==> config.mk <==
export PLATFORM = asap7
export DESIGN_NAME = dma_engine
export DESIGN_NICKNAME = d
export VERILOG_FILES = /design/src/rtl/dma_pkg.sv /design/src/rtl/dma_regs.sv /design/src/rtl/dma_engine.sv
export SDC_FILE = /design/constraint.sdc
export NUM_CORES = 1
export LEC_CHECK = 0
export BUFFER_PORTS_ARGS = -buffer_cell BUFx3_ASAP7_75t_R
export CORE_UTILIZATION = 28
export CORNER = WC
export DETAILED_ROUTE_END_ITERATION = 12
export GPL_ROUTABILITY_DRIVEN = 0
export MAX_ROUTING_LAYER = M5
export PLACE_DENSITY = 0.51
export RECOVER_POWER = 25
export SKIP_LAST_GASP = 1
export SLEW_MARGIN = 20
export SYNTH_ARGS = -nofsm -noshare
export SYNTH_HDL_FRONTEND = slang
export SYNTH_HIERARCHICAL = 1
export SYNTH_MINIMUM_KEEP_SIZE = 0
export SYNTH_SLANG_ARGS = --single-unit
==> constraint.sdc <==
# times in ps, capacitances in fF
create_clock -name clk -period 860 [get_ports clk]
set_input_delay 86 -clock clk [delete_from_list [all_inputs] [get_ports clk]]
set_output_delay 86 -clock clk [all_outputs]
set_load 2 [all_outputs]
==> src/rtl/dma_pkg.sv <==
// dma_pkg: register offsets, CTRL/STATUS bit indices and FSM encoding for dma_engine
package dma_pkg;
   localparam logic [2:0] OFF_SRC_LO = 3'd0;
   localparam logic [2:0] OFF_SRC_HI = 3'd1;
   localparam logic [2:0] OFF_DST_LO = 3'd2;
   localparam logic [2:0] OFF_DST_HI = 3'd3;
   localparam logic [2:0] OFF_LEN_LO = 3'd4;
   localparam logic [2:0] OFF_LEN_HI = 3'd5;
   localparam logic [2:0] OFF_CTRL = 3'd6;
   localparam int CTRL_START = 0;
   localparam int CTRL_FILL = 1;
   localparam int CTRL_ABORT = 2;
   typedef enum logic [2:0] {IDLE, REQ, RD, CAP, WR, FIN} dmaState;
endpackage

==> src/rtl/dma_regs.sv <==
// dma_regs: CPU-visible register file, decode and registered readback (CTRL bit1 is FILL only with DMA_FILL_EN)
module dma_regs
   import dma_pkg::*;
#(
   parameter logic [15:0] REG_BASE = 16'h1010
) (
   input  logic        clk,
   input  logic        rst,
   input  logic [15:0] cfgAddress,
   input  logic [7:0]  cfgDin,
   input  logic        cfgWEn,
   input  logic        cfgREn,
   input  logic        busy,
   input  logic        doneSet,
   input  logic        abortSet,
   output logic        startStb,
   output logic        abortStb,
   output logic        fillSel,
   output logic [15:0] srcVal,
   output logic [15:0] dstVal,
   output logic [15:0] lenVal,
   output logic [7:0]  cfgDout
);
   logic [15:0] off;
   logic hit, ctrlWr, done, aborted;
   logic [7:0] rdData;
   assign off = cfgAddress - REG_BASE;
   assign hit = off < 16'd7;
   assign ctrlWr = cfgWEn && hit && off[2:0] == OFF_CTRL;
   // ABORT beats START in the same write, and ABORT means nothing while idle
   assign startStb = ctrlWr && cfgDin[CTRL_START] && !cfgDin[CTRL_ABORT] && !busy;
   assign abortStb = ctrlWr && cfgDin[CTRL_ABORT] && busy;
`ifdef DMA_FILL_EN
   assign fillSel = cfgDin[CTRL_FILL];
`else
   assign fillSel = 1'b0;
`endif
   always_comb begin
      rdData = 8'h00;
      case (off[2:0])
         OFF_SRC_LO: rdData = srcVal[7:0];
         OFF_SRC_HI: rdData = srcVal[15:8];
         OFF_DST_LO: rdData = dstVal[7:0];
         OFF_DST_HI: rdData = dstVal[15:8];
         OFF_LEN_LO: rdData = lenVal[7:0];
         OFF_LEN_HI: rdData = lenVal[15:8];
         OFF_CTRL:   rdData = {5'b0, aborted, done, busy};
         default:    rdData = 8'h00;
      endcase
   end
   always_ff @(posedge clk) begin
      if (rst) begin
         srcVal <= '0;
         dstVal <= '0;
         lenVal <= '0;
         done <= 1'b0;
         aborted <= 1'b0;
         cfgDout <= '0;
      end else begin
         if (cfgWEn && hit && !busy)
            case (off[2:0])
               OFF_SRC_LO: srcVal[7:0] <= cfgDin;
               OFF_SRC_HI: srcVal[15:8] <= cfgDin;
               OFF_DST_LO: dstVal[7:0] <= cfgDin;
               OFF_DST_HI: dstVal[15:8] <= cfgDin;
               OFF_LEN_LO: lenVal[7:0] <= cfgDin;
               OFF_LEN_HI: lenVal[15:8] <= cfgDin;
               default: ;
            endcase
         if (startStb) begin
            done <= 1'b0;
            aborted <= 1'b0;
         end
         if (doneSet) done <= 1'b1;
         if (abortSet) aborted <= 1'b1;
         if (cfgREn && hit) cfgDout <= rdData;
      end
   end
endmodule

==> src/rtl/dma_engine.sv <==
// dma_engine: bus-mastering byte copier with register interface; define DMA_FILL_EN for constant-fill mode
module dma_engine
   import dma_pkg::*;
#(
   parameter logic [15:0] REG_BASE = 16'h1010
) (
   input  logic        clk,
   input  logic        rst,
   input  logic [15:0] cfg_address,
   input  logic [7:0]  cfg_din,
   input  logic        cfg_w_en,
   input  logic        cfg_r_en,
   output logic [7:0]  cfg_dout,
   output logic        bus_req,
   input  logic        bus_gnt,
   output logic [15:0] m_addr,
   output logic [7:0]  m_wdata,
   input  logic [7:0]  m_rdata,
   output logic        m_re,
   output logic        m_we,
   output logic        irq
);
   dmaState state;
   logic [15:0] addrS, addrD, cnt, srcVal, dstVal, lenVal;
   logic [7:0] dataBuf;
   logic fillMode, reQ, weQ, busy, doneSet, startStb, abortStb, fillSel;
   assign busy = state inside {REQ, RD, CAP, WR};
   assign doneSet = (state == WR && bus_gnt && cnt == 16'd1 && !abortStb) ||
                    ((state == IDLE || state == FIN) && startStb && lenVal == 16'd0);
   // a lost grant or a pending abort must suppress the strobe in the very cycle it happens
   assign m_re = reQ && bus_gnt;
   assign m_we = weQ && bus_gnt && !abortStb;
   dma_regs #(.REG_BASE(REG_BASE)) regs (
      .clk(clk), .rst(rst), .cfgAddress(cfg_address), .cfgDin(cfg_din),
      .cfgWEn(cfg_w_en), .cfgREn(cfg_r_en), .busy(busy), .doneSet(doneSet),
      .abortSet(abortStb), .startStb(startStb), .abortStb(abortStb), .fillSel(fillSel),
      .srcVal(srcVal), .dstVal(dstVal), .lenVal(lenVal), .cfgDout(cfg_dout)
   );
   always_ff @(posedge clk) begin
      if (rst) begin
         state <= IDLE;
         addrS <= '0;
         addrD <= '0;
         cnt <= '0;
         dataBuf <= '0;
         fillMode <= 1'b0;
         bus_req <= 1'b0;
         reQ <= 1'b0;
         weQ <= 1'b0;
         m_addr <= '0;
         m_wdata <= '0;
         irq <= 1'b0;
      end else begin
         irq <= 1'b0;
         reQ <= 1'b0;
         weQ <= 1'b0;
         if (abortStb) begin
            state <= FIN;
            bus_req <= 1'b0;
            irq <= 1'b1;
         end else
            case (state)
               IDLE, FIN: begin
                  state <= IDLE;
                  bus_req <= 1'b0;
                  if (startStb) begin
                     addrS <= srcVal;
                     addrD <= dstVal;
                     cnt <= lenVal;
                     dataBuf <= srcVal[7:0];
                     fillMode <= fillSel;
                     state <= lenVal == 16'd0 ? FIN : REQ;
                     irq <= lenVal == 16'd0;
                     bus_req <= lenVal != 16'd0;
                  end
               end
               REQ: if (bus_gnt) begin
                  state <= fillMode ? WR : RD;
                  reQ <= !fillMode;
                  weQ <= fillMode;
                  m_addr <= fillMode ? addrD : addrS;
                  m_wdata <= dataBuf;
               end
               RD: begin
                  reQ <= !bus_gnt;
                  if (bus_gnt) state <= CAP;
               end
               CAP: if (bus_gnt) begin
                  dataBuf <= m_rdata;
                  m_wdata <= m_rdata;
                  m_addr <= addrD;
                  weQ <= 1'b1;
                  state <= WR;
               end else begin
                  state <= RD;
                  reQ <= 1'b1;
               end
               WR: if (!bus_gnt)
                  weQ <= 1'b1;
               else begin
                  addrS <= addrS + 16'd1;
                  addrD <= addrD + 16'd1;
                  cnt <= cnt - 16'd1;
                  if (cnt == 16'd1) begin
                     state <= FIN;
                     bus_req <= 1'b0;
                     irq <= 1'b1;
                  end else if (fillMode) begin
                     weQ <= 1'b1;
                     m_addr <= addrD + 16'd1;
                  end else begin
                     state <= RD;
                     reQ <= 1'b1;
                     m_addr <= addrS + 16'd1;
                  end
               end
               default: state <= IDLE;
            endcase
      end
   end
endmodule

==> metrics.csv <==
metric;value;unit
Core Box Area;481;um2
slew of the pin with the lowest slew margin;231;ps
worst vdd ir;0.00226;V
drc violations;0;
grt ovf;0;
# setup viols final;0;
most common cell after layout, fill and taps aside;DFFHQNx1;
Chip Height;24.0;um
top cells by area, synth;DFFHQNx1, OA211x2, NAND2x1;
I/O pins;73;
crit path capture type;register;
die area;578;um2
Max FO, Critical Path;36;
Clock transition at path regs;19;ps
data arrival time of the critical path;890;ps
largest net degree at the start of global routing;55;
antenna cells;0;
Final Max Slew Viols;0;
non-filler cells, final;1247;
hpwl dp;2400;um
placed instance count;1215;
Port Buf Inserts;72;
Synth Register Bits;146;
syn avg cell area;0.121;um2
routed vias/inst;7.87;
synth unique cells;44;
Yosys warnings;33;
GRT Util Overall;8.93;%
CP Class;register to register;
Async S/R FF share, synth;0;%
nets;1109;
PwrDens;3990;mW/mm2
# fillers;2128;
Startpoint Class;register;
final hold vios;0;
CTS Root Cell;BUFx8;
CP cell instances;NAND2x1 > XNOR2x2 > INVx1 > AND4x1 > AND5x1 > INVx1 > OA211x2 > OR3x1 > BUFx3 > AO21x1 > AO21x1 > OA211x2;
CTS H-tree lvls;4;
Mapped Area;136;um2
Routed WL;3330;um
fin crit period;788;ps
initial drt markers;273;
Synth Instances;1124;
post-CTS sizing;0;
register area share after synthesis;31.3;%
Final Util;29.5;%
static leakage;1980;nW
Final Power;0.565;mW
maximum capacitance violations;0;
Std-Cell Rows;81;
outcome;finished, final reports clean;
Hold Buf Count CTS;0;
critical path's slowest cell;AND5x1;
vias in the first global route;8498;
setup TNS;0;ps
Skew-Pair Late Insertion Delay;115;ps
Clock Sinks;146;
CTS tree;built;
post-CTS repair timing setup buffer count;0;
most frequent cells in the layout;DFFHQNx1, INVx1, NAND2x1, OA211x2, AO21x1;
Die W;24.0;um
relative slew slack;28.0;%
Yosys top cell by area;DFFHQNx1;
Area Growth Syn to Fin;4.20;%
unrepaired setup endpoints after global routing;no;
Max Clk Rate;1270;MHz
wire length per cell;2.67;um
Worst Path Required;962;ps
post-synthesis net count;1161;
router iterations before antenna repair;4;
period utilization;91.6;%
layout cell share with drive strength beyond 1;30.9;%
Vias;9819;
antenna viol nets, final;0;
global-route wire length before repair;5000;um
CTS buffer count;17;
clk buf depth;2;
Starting Density;28.3;%
Synth top area share;31.3;%
Clock Skews;9.49;ps
Hold/Removal Path Class;input port to register;
main flop type after synthesis;DFFHQNx1;
Worst path max stage delay;94;ps
## flip-flops by register name (all words and copies together), names as in the netlist, 3 cells and up
name	flops
dataBuf	8
addrS	16
regs/dstVal	16
state	3
addrD	16
regs/cfgDout	8
regs/srcVal	16
regs/lenVal	16
m_addr	16
m_wdata	8
cnt	16
## synthesized netlist by cell type, types with 13 or more instances
cell type	number
DFFHQNx1	146
INVx1	146
NAND2x1	113
OA211x2	92
BUFx2	81
AO21x1	55
BUFx3	55
OA21x2	40
AND2x2	37
OR3x1	36
AND3x1	34
OR4x1	29
NOR2x1	26
AOI211x1	25
OAI22x1	23
AOI21x1	22
OAI21x1	19
AND4x1	17
BUFx6f	15
AO32x1	13
XNOR2x2	13
## metrics by stage
| step | hold slack, ps | setup WS (ps) | cell area [um2] |
|---|---|---|---|
| floorplan | 82.5 | 132 | 136 |
| global placement | 85.2 | 100 | 134 |
| detailed placement | 84.9 | 86.5 | 134 |
| CTS | 20.2 | 77.4 | 142 |
| global route | 22.0 | 49.7 | 142 |
| finish | 28.7 | 71.9 | 142 |
## critical path: cells and delay by family, from the launching register on
kind            cells  cell delay [ps]
simple gates        4              251
compound gates      4              198
buf+inv             3              145
xor+xnor            1               84
flops               1               84
## where the power goes
group          leakage (nW)  total (mW)  switching [mW]  internal [mW]
Sequential              369       0.197          0.0119          0.185
Combinational          1440       0.147          0.0823         0.0634
Clock                   169       0.221          0.0709          0.150
Total                  1980       0.565           0.165          0.398
## logic make-up after synthesis
group,count (synthesis),share of synthesized area [%]
and+or+nand+nor,329,22.4
xor gates and xnor gates,18,2.17
other,1,0.0322
AOI/OAI and AO/OA,327,29.2
buffers and inverters,303,14.9
DFF,146,31.3
## layer usage
metal,GRT usage (%),routed length [um],vias to the layer above
M1,-,-,3753
M2,18.6,1580,5488
M3,12.0,1470,536
M4,1.65,238,42
M5,1.33,42,0
M6,-,0,0
M7,-,0,-
## area by class of cell
| type | instances | area, um2 | area share, % |
|---|---|---|---|
| clock buffer | 29 | 7.74 | 5.47 |
| clock inverter | 3 | 0.219 | 0.154 |
| tie | 1 | 0.0437 | 0.0309 |
| multi-input combinational | 674 | 73.1 | 51.6 |
| sequential | 146 | 42.6 | 30.1 |
| timing repair buffer | 85 | 6.79 | 4.80 |
| inverter | 147 | 6.47 | 4.57 |
| tap | 162 | 4.72 | 3.34 |
## worst paths after layout
check / start / to / slack [ps] / cells after the start
setup / recovery: state[1]$_SDFFE_PP0P_ / addrD[15]$_SDFFE_PP0P_ / 72 / 12
hold / removal: rst / addrD[9]$_SDFFE_PP0P_ / 29 / 2
setup reg to reg: state[1]$_SDFFE_PP0P_ / addrD[15]$_SDFFE_PP0P_ / 72 / 12
hold reg to reg: m_wdata[7]$_SDFFE_PP0P_ / m_wdata[7]$_SDFFE_PP0P_ / 85 / 1
Power figures use the tool's default switching activity.
